`src/rtl/sparse_block_scheduler.sv`:
```
// Sparse block read scheduler: scans a latched per-block valid bitmap,
// skips invalid blocks at one cycle each and issues BLOCK_WIDTH read
// addresses per valid block over a req/ready handshake, optionally
// repeating the final address of each block once (row padding).
module sparse_block_scheduler #(
    parameter int NUM_BLOCK   = 16,
    parameter int BLOCK_WIDTH = 10,
    parameter int ADDR_WIDTH  = 8,
    parameter int BLK_W       = 4,
    parameter int CNT_W       = 5
) (
    input  logic                  clk,
    input  logic                  rst_n,
    input  logic                  clk_en,
    input  logic                  start,
    input  logic [NUM_BLOCK-1:0]  valid_mask,
    input  logic [ADDR_WIDTH-1:0] base_addr,
    input  logic                  pad_en,
    output logic                  rd_req,
    output logic [ADDR_WIDTH-1:0] rd_addr,
    input  logic                  rd_ready,
    output logic                  blk_last,
    output logic [BLK_W-1:0]      blk_idx,
    output logic [CNT_W-1:0]      skip_cnt,
    output logic                  busy,
    output logic                  done
);

    localparam int OFF_W = $clog2(BLOCK_WIDTH);
    localparam logic [OFF_W-1:0]      OFF_LAST = OFF_W'(BLOCK_WIDTH - 1);
    localparam logic [BLK_W-1:0]      BLK_LAST = BLK_W'(NUM_BLOCK - 1);
    localparam logic [ADDR_WIDTH-1:0] BW_A     = ADDR_WIDTH'(BLOCK_WIDTH);

    typedef enum logic [1:0] {
        IDLE  = 2'd0,
        SCAN  = 2'd1,
        ISSUE = 2'd2,
        DONE  = 2'd3
    } state_t;

    state_t                  state, state_n;
    logic [NUM_BLOCK-1:0]    mask_q, mask_n;
    logic [ADDR_WIDTH-1:0]   base_q, base_n;
    logic                    pad_q, pad_n;
    logic [BLK_W-1:0]        blk_q, blk_n;
    logic [CNT_W-1:0]        skip_q, skip_n;
    logic [OFF_W-1:0]        off_q, off_n;
    logic                    pad_done_q, pad_done_n;
    logic                    is_last;

    // Final issue of a block: last offset, and the padded repeat already sent if padding is on.
    always_comb begin
        is_last = (off_q == OFF_LAST) && (!pad_q || pad_done_q);
    end

    // State and datapath registers; everything freezes while clk_en is low.
    always_ff @(posedge clk or negedge rst_n) begin
        if (!rst_n) begin
            state      <= IDLE;
            mask_q     <= '0;
            base_q     <= '0;
            pad_q      <= 1'b0;
            blk_q      <= '0;
            skip_q     <= '0;
            off_q      <= '0;
            pad_done_q <= 1'b0;
        end else if (clk_en) begin
            state      <= state_n;
            mask_q     <= mask_n;
            base_q     <= base_n;
            pad_q      <= pad_n;
            blk_q      <= blk_n;
            skip_q     <= skip_n;
            off_q      <= off_n;
            pad_done_q <= pad_done_n;
        end
    end

    // Next-state and next-datapath logic for the scan/issue sequencer.
    always_comb begin
        state_n    = state;
        mask_n     = mask_q;
        base_n     = base_q;
        pad_n      = pad_q;
        blk_n      = blk_q;
        skip_n     = skip_q;
        off_n      = off_q;
        pad_done_n = pad_done_q;
        unique case (state)
            IDLE: begin
                if (start) begin
                    mask_n     = valid_mask;
                    base_n     = base_addr;
                    pad_n      = pad_en;
                    blk_n      = '0;
                    skip_n     = '0;
                    off_n      = '0;
                    pad_done_n = 1'b0;
                    state_n    = SCAN;
                end
            end
            SCAN: begin
                if (mask_q[blk_q]) begin
                    off_n      = '0;
                    pad_done_n = 1'b0;
                    state_n    = ISSUE;
                end else begin
                    skip_n = skip_q + CNT_W'(1);
                    if (blk_q == BLK_LAST) state_n = DONE;
                    else                   blk_n   = blk_q + BLK_W'(1);
                end
            end
            ISSUE: begin
                if (rd_ready) begin
                    if (is_last) begin
                        if (blk_q == BLK_LAST) begin
                            state_n = DONE;
                        end else begin
                            blk_n   = blk_q + BLK_W'(1);
                            state_n = SCAN;
                        end
                    end else if (off_q != OFF_LAST) begin
                        off_n = off_q + OFF_W'(1);
                    end else begin
                        // offset holds so the same final address is reissued once
                        pad_done_n = 1'b1;
                    end
                end
            end
            DONE: begin
                state_n = IDLE;
            end
            default: state_n = IDLE;
        endcase
    end

    // Outputs decoded from registered state; address wraps modulo 2^ADDR_WIDTH.
    always_comb begin
        rd_req   = (state == ISSUE);
        rd_addr  = '0;
        if (state == ISSUE)
            rd_addr = base_q + ADDR_WIDTH'(blk_q) * BW_A + ADDR_WIDTH'(off_q);
        blk_last = (state == ISSUE) && is_last;
        blk_idx  = blk_q;
        skip_cnt = skip_q;
        busy     = (state == SCAN) || (state == ISSUE);
        done     = (state == DONE);
    end

endmodule

```
`config.mk`:
```
export PLATFORM = ihp-sg13g2
export DESIGN_NAME = sparse_block_scheduler
export DESIGN_NICKNAME = d
export VERILOG_FILES = /design/src/rtl/sparse_block_scheduler.sv
export SDC_FILE = /design/constraint.sdc
export NUM_CORES = 1
export LEC_CHECK = 0
export ABC_AREA = 1
export BUFFER_PORTS_ARGS = -buffer_cell sg13g2_buf_2
export CORE_UTILIZATION = 43
export CTS_CLUSTER_DIAMETER = 120
export DETAILED_ROUTE_END_ITERATION = 7
export GPL_ROUTABILITY_DRIVEN = 1
export PLACE_DENSITY = 0.76
export SETUP_SLACK_MARGIN = 0.3
export SYNTH_ARGS = -nofsm -noshare
export SYNTH_HDL_FRONTEND = slang
export SYNTH_SLANG_ARGS = --single-unit
```
`constraint.sdc`:
```
create_clock -name clk -period 2.2 [get_ports clk]
set_clock_uncertainty 0.15 [all_clocks]
set_input_delay 0.33 -clock clk [delete_from_list [all_inputs] [get_ports clk]]
set_output_delay 0.33 -clock clk [all_outputs]
set_load 0.01 [all_outputs]
```
## After elaboration in Yosys (flattened, before gate mapping)

Index checks and enable logic that the tools add are counted.

- $lt $le $gt $ge: 1
- Equal/unequal tests: 15
- Reductions and logical operators: 14
- Multiplexer cells: 30
- Multipliers: 1
- Add/sub/neg operators: 5

Operators by type and width:

| kind | number |
|---|---|
| 2-to-1 mux 4 bit | 9 |
| case mux 4 bit (3 select lines) | 2 |
| AND reduction 7 bit | 2 |
| 2-to-1 mux 2 bit | 6 |
| 2-to-1 mux 5 bit | 2 |
| != test 2 bit (second input constant) | 5 |
| case mux 5 bit (2 select lines) | 1 |
| adder 4 x 1 -> 4 bit (second input constant) | 2 |
| adder 8 x 4 -> 8 bit | 1 |
| adder 8 bit | 1 |
| == test 4 bit (second input constant) | 2 |
| 2-to-1 mux 8 bit | 1 |
| case mux 2 bit (4 select lines) | 1 |
| multiplier 4 x 3 -> 7 bit (second input constant) | 1 |
| 2-to-1 mux 1 bit | 6 |
| != test 2 x 1 -> 1 bit (second input constant) | 3 |
| AND reduction 6 bit | 1 |
| adder 5 x 1 -> 5 bit (second input constant) | 1 |
| less-than comparator 4 x 5 -> 1 bit (second input constant) | 1 |
| AND reduction 5 bit | 1 |
| binary-select mux 1 bit (select 4 bit) | 1 |
| == test 2 bit (second input constant) | 2 |
| != test 4 bit (second input constant) | 1 |
| AND reduction 4 bit | 1 |
| 10 further kinds | 12 |

- Flip-flop bits (word level): 41
- Logic and storage cells: 74
- Output and inout port bits: 21

## Logic depth before layout (Yosys ltp)

Gate-level depths: netlist of the first run.

- Depth after elaboration: 6
- Mapped depth: 16
- Gate-level depth less buffers: 16

## Worst setup path before layout of the first run

No wires, ideal clock.

- Path kind: reg2out
- From: register blk_q[0] (netlist: blk_idx[0])
- To: output port rd_addr[7]
- Setup slack: 0.484 ns
- Data arrival time: 1.236 ns
- Stages on the path, launching flop included: 16
- Data required time: 1.720 ns
- Cell sequence: dfrbpq_1 nand2_2 inv_4 nor2_2 xnor2_1 xnor2_1 nand2_2 nand2_2 nand2_2 nand2_2 nand2_2 nand2_2 nand2_2 nand3_1 nand2_2 nor2b_2

- Word-level cells in the longest chain between the ends: 4

RTL lines:

| item | line | source |
|---|---|---|
| start, declared | 45 | `logic [BLK_W-1:0] blk_q, blk_n;` |
| start signal, assigned | 72 | `blk_q <= blk_n;` |
| multiplier 4 x 3 -> 7 bit | 142 | `rd_addr = base_q + ADDR_WIDTH'(blk_q) * BW_A + ADDR_WIDTH'(off_q);` |
| adder 8 bit | 142 |  |
| adder 8 x 4 -> 8 bit | 142 |  |
| 2-to-1 mux 8 bit | 141 | `if (state == ISSUE)` |
| end, declared | 20 | `output logic [ADDR_WIDTH-1:0] rd_addr,` |

No other way between the ends.

## Final worst setup path of the first run

- From: register blk_q[2] (netlist: blk_idx[2])
- To: output port rd_addr[5]

Same word-level chain as after synthesis.

==> results of run 1 <==
==> critical path, stage by stage (launching register included) <==
cell	delay, ns
dfrbpq_2	0.22
nand2_2	0.11
buf_1	0.10
xnor2_1	0.10
nand2b_2	0.13
nand2_2	0.04
xnor2_1	0.13
nand2_2	0.10
nand2_2	0.05
buf_1	0.09
buf_1	0.08
o21ai_1	0.07
nor2b_1	0.09
buf_2	0.10
==> registers in the layout, indices dropped and copies added (netlist names) <==
signal      count
pad_q           1
skip_cnt        5
mask_q         16
pad_done_q      1
off_q           4
blk_idx         4
state           2
base_q          8
==> cell families after synthesis <==
group	synth area share, %
muxes	7.066
AOI/OAI and AO/OA	11.59
buffers and inverters	6.442
xor gates and xnor gates	4.323
and+or+nand+nor	24.56
DFF	46.01
==> metal layers <==
metal   share of wire, %  up-vias
Metal5                 0        -
Metal4               5.3        0
Metal1                 -     1261
Metal3                41       73
Metal2                54     1017
==> synthesized netlist by cell type, types with 2 or more instances <==
master and number:
nand2b_2 2, xnor2_1 10, nor4_1 2, nand2_2 11, nor2_1 24, and2_1 2
nand2b_1 8, nand4_1 2, inv_1 36, xor2_1 3, nor2b_1 5, nand2_1 34
dfrbpq_1 41, nand3_1 18, a21oi_1 16, buf_1 4, a22oi_1 2, o21ai_1 36
nor3_1 7, inv_2 5, mux2_1 17, nor2_2 3
==> cell type report <==
cell class / count / area (um^2) / area share, %
repair buffers: 124 / 1002 / 17.97
clock buffers: 9 / 130.6 / 2.345
clock inverters: 7 / 38.10 / 0.6838
multi-input cells: 207 / 2116 / 37.97
inverters: 42 / 259.5 / 4.656
flip-flops and latches: 41 / 2027 / 36.37
==> what timing repair did <==
item	in CTS	in global routing
gates resized for setup	14	17
setup endpoints to repair	4	5
setup buffers	41	19
pin swaps	12	13
==> per-stage QoR <==
step,worst slack (ns),hold WS [ns],std cells,setup TNS (ns),power [mW]
2_1_floorplan,0.4835,0.1196,295,0,2.482
3_3_place_gp,0.3371,0.1300,354,0,2.796
3_5_place_dp,0.2588,0.1420,354,0,2.837
4_1_cts,0.1976,0.09780,411,0,3.424
5_1_grt,-0.1112,0.08648,430,-0.2436,3.828
6_report,0.08386,0.1073,430,0,3.573
==> where the power goes <==
group	total, mW	internal (mW)	switching, mW
clock network	0.339	0.160	0.179
logic	1.64	0.782	0.862
registers	1.59	1.44	0.150
==> worst paths after layout <==
check / from / endpoint
min in group asynchronous: rst_n / mask_q[8]
max in group asynchronous: rst_n / off_q[0]
max reg2reg: blk_idx[2] / blk_idx[2]
min reg2reg: pad_done_q / pad_done_q
max: blk_idx[2] / rd_addr[5]
min: base_addr[5] / base_q[5]
==> cells in the final DEF (no fill, tap or decap), types with 3 or more instances in the layout <==
cell	n
nor2_2	3
inv_2	5
xnor2_1	10
buf_2	56
nand3_1	18
nor2b_2	3
nor3_1	7
mux2_1	17
nand2_1	28
dfrbpq_1	31
inv_1	40
a21oi_1	14
o21ai_1	36
nand2b_1	8
xor2_1	3
nor2b_1	3
buf_1	68
nand2_2	17
inv_4	4
nor2_1	24
buf_4	9
dfrbpq_2	10
==> results.toml, run 1 <==
[run_status]
status = "complete, no violations"

[final_layout]
finalInstanceArea_um2 = 5572
area_growth_pct = 27.64
num_antenna_cells = 0
num-fill-cells = 566
layout.nets = 455
final_layout_size_suffix_gt1_share_pct = 26.28
final_util_pct = 56.51

[synth]
ys_ff_latch = 41
ys_warn_count = 1
netlist_area_um2 = 4365
syn_inst = 295
synth.area.top_cells = "dfrbpq_1 46%, o21ai_1 7.5%, mux2_1 7.1%, nand2_1 5.7%, inv_1 4.5%"
synth_area_leader_cell = "dfrbpq_1"
synth_cell_type_count = 29
synth_top_area_share_pct = 46.01
syn_nets = 325
synth_flop_cell = "dfrbpq_1"
syn_avg_cell_area_um2 = 14.80
synth_seq_area_share_pct = 46.01

[global_route]
metal2_usage_pct = 19.23
metal4_usage_pct = 0.1278
grt_pass1_vias = 2404
grt_pass1_wl_um = 14510
grtUsageTotal_pct = 7.119
antenna_found_initial = 0
busiest_layer = "Metal2"
grt.overflow.total = 0
use_metal3_pct = 10.22
grt_max_degree = 9

[timing]
hold_violations = 0
setup_violations = 0
drv_fanout = 0
rsz0062_at_grt = "true"
slew_viol_final = 0
fin_crit_ns = 2.116
finalCritPeriodShare_pct = 96.19
clock.fmax_ghz = 0.4726
max_slew_margin_pct = 84.92
worst_slew_pin_slew_ns = 0.3780

[setup_path]
critPathArrivalTime_ns = 1.64
cp-end-kind = "primary output"
regToRegSetupSlack_ns = 0.50
cp_max_fo = 6
reg2reg_depth = 13
cp-start-kind = "flop"
worstPathRequired_ns = 1.72
critical_path_class = "flop to primary output"

[die]
die_area_um2 = 18430
ios = 51
core_um2 = 9859
die_y_um = 135.8
nWellTaps = 0
start_util_pct = 44.28
rows = 26
die_w_um = 135.8

[clock_tree]
ctsHoldBuffers = 0
tritoncts = "built"
clock_path_buffers = 2
cts_buffers = 9
cts_root_buffer = "buf_4"
cts_max_level = 3
clock_latency_ns = 0.23
cts_sinks = 41
cts.clk_slew.worst_paths_ns = 0.05

[route]
drt_iter0_drc = 146
drt.antenna.violating_nets = 0
num_vias = 2351
metal3_length_um = 3799
drt-metal2-wl_um = 4992
drc = 0
routed_wirelength_um = 9288
metal4_wirelength_um = 496
dr.pass1.iters = 4
avgViaCountPerCell = 5.467
wire_per_inst_um = 21.60

[power]
powerDensity_nw_per_um2 = 641.2
p_leak_nw = 294.6
ir_drop_uv = 6634

[place]
dpl.hpwl_um = 6604
placed_area_um2 = 4884
port_buffers = 50
gp_congestion = 0.4986

[flow_run]
maxCapViolations = 0

[worst_hold_path]
hold_class = "input port to flop"
min_path_cells = 3
Note: power is estimated with default switching activity, not from simulation.
==> run 2: changes to the inputs <==
Settings changed: REMOVE_ABC_BUFFERS from default to 1.
==> results.toml, run 2 (synthesized netlist as in run 1, its figures left out) <==
[route]
wire_per_inst_um = 22.16
drc = 0
drt_iter0_drc = 160
metal3_length_um = 3624
num_vias = 2402
drt-metal2-wl_um = 5076
routed_wirelength_um = 9353
drt.antenna.violating_nets = 0
metal4_wirelength_um = 651
avgViaCountPerCell = 5.692
dr.pass1.iters = 4

[clock_tree]
cts_root_buffer = "buf_4"
ctsHoldBuffers = 0
cts_sinks = 41
clock_latency_ns = 0.24
clock_path_buffers = 2
cts.clk_slew.worst_paths_ns = 0.05
cts_max_level = 3
tritoncts = "built"
cts_buffers = 9

[power]
powerDensity_nw_per_um2 = 637.2
internal_power_mw = 2.354
p_seq_share_pct = 44.7
clockPowerShare_pct = 9.6
p_sw_share_pct = 33.76
p_leak_nw = 296.1
ir_drop_uv = 6901
combPwrFrac_pct = 45.6
p_sw_mw = 1.200

[final_layout]
layout.nets = 447
top_register = "mask_q"
layout_common_cells = "61 x buf_1, 52 x buf_2, 39 x inv_1"
final_util_pct = 56.57
num-fill-cells = 570
largest_register_ffs = 16
layout_commonest_cell = "buf_1"
final_layout_size_suffix_gt1_share_pct = 26.78
area_growth_pct = 27.76
num_antenna_cells = 0
finalInstanceArea_um2 = 5577

[timing]
clock.fmax_ghz = 0.4795
worst_slew_pin_slew_ns = 0.3801
slew_viol_final = 0
finalCritPeriodShare_pct = 94.81
max_slew_margin_pct = 84.84
setup_violations = 0
rsz0062_at_grt = "true"
fin_crit_ns = 2.086
setup_slack_ns = 0.1143
hold_violations = 0
drv_fanout = 0

[place]
dpl.hpwl_um = 6564
dp_slack_ns = 0.2748
port_buffers = 50
placed_area_um2 = 4906
gp_congestion = 0.4995

[global_route]
grtUsageTotal_pct = 7.030
grt_max_degree = 9
grt.overflow.total = 0
antenna_found_initial = 0
grt_pass1_wl_um = 14390
grt_pass1_vias = 2309

[die]
die_area_um2 = 18430
ios = 51
core_um2 = 9859
rows = 26
die_w_um = 135.8
die_y_um = 135.8
start_util_pct = 44.28
nWellTaps = 0

[setup_path]
crit_path_max_incr_delay_ns = 0.22
cp_common_cell = "buf_1"
cp_max_fo = 6
cp-start-kind = "flop"
critical_path.cell_chain = "nand2_2 > inv_4 > buf_1 > nor3_1 > a21o_1 > xnor2_1 > buf_1 > buf_1 > buf_1 > buf_1 > o21ai_1 > nor2b_1 > buf_2"
cp-end-kind = "primary output"
critical_path_class = "flop to primary output"
critPathSlowestCell = "dfrbpq_2"
critPathArrivalTime_ns = 1.61
worstPathRequired_ns = 1.72

[flow_run]
maxCapViolations = 0

[worst_hold_path]
hold_class = "input port to flop"

[run_status]
status = "complete, no violations"
-- run 2: cell count changes in the layout (fill, tap and decap cells not counted), sizes merged --
cell and change:
buf -8
-- run 2: layout make-up --
class / count / area, um^2 / area share [%]
multi-input cells: 207 / 2128 / 38.16
flip-flops and latches: 41 / 2023 / 36.27
repair buffers: 116 / 985.2 / 17.66
inverters: 42 / 272.2 / 4.880
clock buffers: 9 / 130.6 / 2.342
clock inverters: 7 / 38.10 / 0.6831
-- run 2: power groups by stage --
stage	Sequential [mW]	Clock [mW]	Combinational, mW
finish	1.59	0.343	1.62
CTS	1.58	0.348	1.46
floorplan	1.56	0	0.921
global placement	1.59	0	1.22
detailed placement	1.59	0	1.25
global route	1.62	0.385	1.78
-- run 2: path summary, 6_finish.rpt --
path                         endpoint  slack (ns)         start  cells past startpoint
max reg2reg                  off_q[1]        0.49    blk_idx[2]                     13
min in group asynchronous  blk_idx[3]        0.18         rst_n                      1
min reg2reg                pad_done_q        0.15    pad_done_q                      2
min                         base_q[5]         0.1  base_addr[5]                      3
max in group asynchronous  mask_q[13]        1.19         rst_n                      3
max                        rd_addr[4]        0.11    blk_idx[0]                     13
-- run 2: per-stage QoR --
| step | power, mW | instances | setup TNS [ns] | hold slack [ns] |
|---|---|---|---|---|
| 5_1_grt | 3.790 | 422 | -0.07542 | 0.08571 |
| 4_1_cts | 3.392 | 413 | 0 | 0.09431 |
| 2_1_floorplan | 2.482 | 290 | 0 | 0.1196 |
| 3_3_place_gp | 2.805 | 355 | 0 | 0.1297 |
| 3_5_place_dp | 2.843 | 355 | 0 | 0.1433 |
| 6_report | 3.554 | 422 | 0 | 0.09933 |
-- run 2: timing repair --
action                     CTS  global route
setup endpoints to repair    4             9
pin swaps                   13            10
resized for setup           13            20
setup buffers               42             9
-- run 2: per-layer routing --
| metal | track usage (%) | up-vias | part of all wire [%] |
|---|---|---|---|
| Metal1 | - | 1255 | - |
| Metal2 | 19.53 | 1045 | 54 |
| Metal3 | 9.765 | 102 | 39 |
| Metal4 | 0 | 0 | 7.0 |
| Metal5 | 0 | - | 0 |
-- run 2: worst max-delay path, delay by kind of cell (launching register included) --
family	cells	cell delay, ns
compound gates	2	0.18
xor+xnor	1	0.13
buf+inv	7	0.56
flops	1	0.22
simple gates	3	0.28
==> run 3: changes to the inputs <==
Settings changed: CORE_UTILIZATION 43 to 56, CTS_BUF_LIST from default to sg13g2_buf_16, PLACE_DENSITY 0.76 to 0.93.
==> results.toml, run 3 (synthesized netlist as in run 1, its figures left out) <==
[setup_path]
critPathSlowestCell = "dfrbpq_2"
rr_startpoint = "off_q[1]"
worstSetupEndpoint = "rd_addr[3]"
cp-startpoint = "off_q[1]"
critical_path.cell_chain = "nor2_2 > o21ai_1 > nand3_1 > o21ai_1 > buf_1 > buf_2 > buf_2 > buf_1 > buf_1 > buf_1 > o21ai_1 > nor2b_1 > buf_2"
regToRegSetupSlack_ns = 0.43
critPathArrivalTime_ns = 1.56
worstPathRequired_ns = 1.72
crit_path_max_incr_delay_ns = 0.23
cp_max_fo = 5
cp_common_cell = "buf_1"
reg2reg_depth = 12
r2r-end = "blk_idx[2]"
critical_path_class = "flop to primary output"
cp-end-kind = "primary output"
cp-start-kind = "flop"

[clock_tree]
clock_path_buffers = 2
ctsHoldBuffers = 0
cts_root_buffer = "buf_16"
clock_latency_ns = 0.16
tritoncts = "built"
cts_buffers = 9
cts_max_level = 3
cts_sinks = 41
cts.clk_slew.worst_paths_ns = 0.02

[route]
dr.pass1.iters = 4
metal4_wirelength_um = 952
drc = 0
wire_per_inst_um = 24.16
routed_wirelength_um = 10000
num_vias = 2453
avgViaCountPerCell = 5.925
drt-metal2-wl_um = 5235
drt.antenna.violating_nets = 0
metal3_length_um = 3812
drt_iter0_drc = 163

[timing]
fin_crit_ns = 2.038
max_slew_margin_pct = 85.47
worst_slew_pin_slew_ns = 0.3643
hold_violations = 0
drv_fanout = 0
slew_viol_final = 0
finalCritPeriodShare_pct = 92.62
finalSetupTns_ns = 0
holdWs_ns = 0.1525
rsz0062_at_grt = "true"
clock.fmax_ghz = 0.4908
setup_violations = 0

[power]
powerDensity_nw_per_um2 = 701.7
ir_drop_uv = 5033
p_leak_nw = 149.2

[die]
core_um2 = 7305
die_w_um = 123.3
ios = 51
rows = 22
nWellTaps = 0
start_util_pct = 59.76
die_area_um2 = 15200
die_y_um = 123.3

[flow_run]
maxCapViolations = 0

[final_layout]
area_growth_pct = 31.30
largest_register_ffs = 16
layout_commonest_cell = "buf_2"
final_layout_size_suffix_gt1_share_pct = 26.09
top_register = "mask_q"
num_antenna_cells = 0
layout.nets = 439
layout_common_cells = "55 x buf_2, 53 x buf_1, 41 x inv_1"

[place]
dpl.hpwl_um = 6501
gp_congestion = 0.5049
port_buffers = 50

[global_route]
metal4_usage_pct = 0.9474
grt_pass1_vias = 2393
busiest_layer = "Metal2"
grt.overflow.total = 0
use_metal3_pct = 12.55
antenna_found_initial = 0
grt_pass1_wl_um = 14880
metal2_usage_pct = 22.46
grt_max_degree = 9
grtUsageTotal_pct = 8.639

[worst_hold_path]
hold_class = "flop to flop"

[run_status]
status = "complete, no violations"
run 3: worst max-delay path, delay by kind of cell, from the launching register on:
kind | cells | cell delay, ns
buffers and inverters | 7 | 0.53
AO/OA/AOI/OAI | 3 | 0.34
AND/OR/NAND/NOR | 3 | 0.29
flip-flops | 1 | 0.23
run 3: what timing repair did:
item,4_1_cts,5_1_grt
setup buffers,31,12
endpoints found under the hold margin,0,0
resized for setup,13,12
setup endpoints to repair,3,8
pin swaps,11,14
run 3: final cells by class:
| type | count | area (um^2) |
|---|---|---|
| multi-input combinational | 207 | 2128 |
| sequential | 41 | 2019 |
| fill | 275 | 1573 |
| timing repair buffer | 108 | 883.6 |
| clock buffer | 9 | 408.2 |
| inverter | 42 | 254.0 |
| clock inverter | 7 | 38.10 |
run 3: per-stage QoR:
| step | std cells | instance area (um^2) | util, % | total power [mW] | worst slack (ns) |
|---|---|---|---|---|---|
| after floorplan | 290 | 4327 | - | 2.482 | 0.3610 |
| after global placement | 355 | 4890 | 66.94 | 2.776 | 0.3566 |
| after detailed placement | 355 | 4890 | 66.94 | 2.831 | 0.2541 |
| after CTS | 402 | 5599 | 76.65 | 3.887 | 0.2618 |
| after global routing | 414 | 5732 | 78.46 | 4.229 | 0.004093 |
| final | 414 | 5732 | 78.46 | 4.022 | 0.1625 |
run 3: worst min-delay path by stage:
| stage | start | to | slack, ns | cells past startpoint |
|---|---|---|---|---|
| 2_1_floorplan | pad_done_q | pad_done_q | 0.12 | 2 |
| 3_3_place_gp | pad_done_q | pad_done_q | 0.13 | 2 |
| 3_5_place_dp | pad_done_q | pad_done_q | 0.15 | 2 |
| 4_1_cts | mask_q[6] | mask_q[6] | 0.16 | 2 |
| 5_1_grt | mask_q[10] | mask_q[10] | 0.18 | 1 |
| 6_report | mask_q[6] | mask_q[6] | 0.15 | 2 |
run 3: power by group:
part | internal, mW | total [mW] | switching (mW)
Clock | 0.603 | 0.848 | 0.245
Sequential | 1.44 | 1.61 | 0.170
Combinational | 0.710 | 1.56 | 0.854
run 3: layer usage:
metal | vias up | part of all wire (%)
Metal1 | 1230 | -
Metal2 | 1084 | 52
Metal3 | 137 | 38
Metal4 | 2 | 9.5
Metal5 | - | 0.010
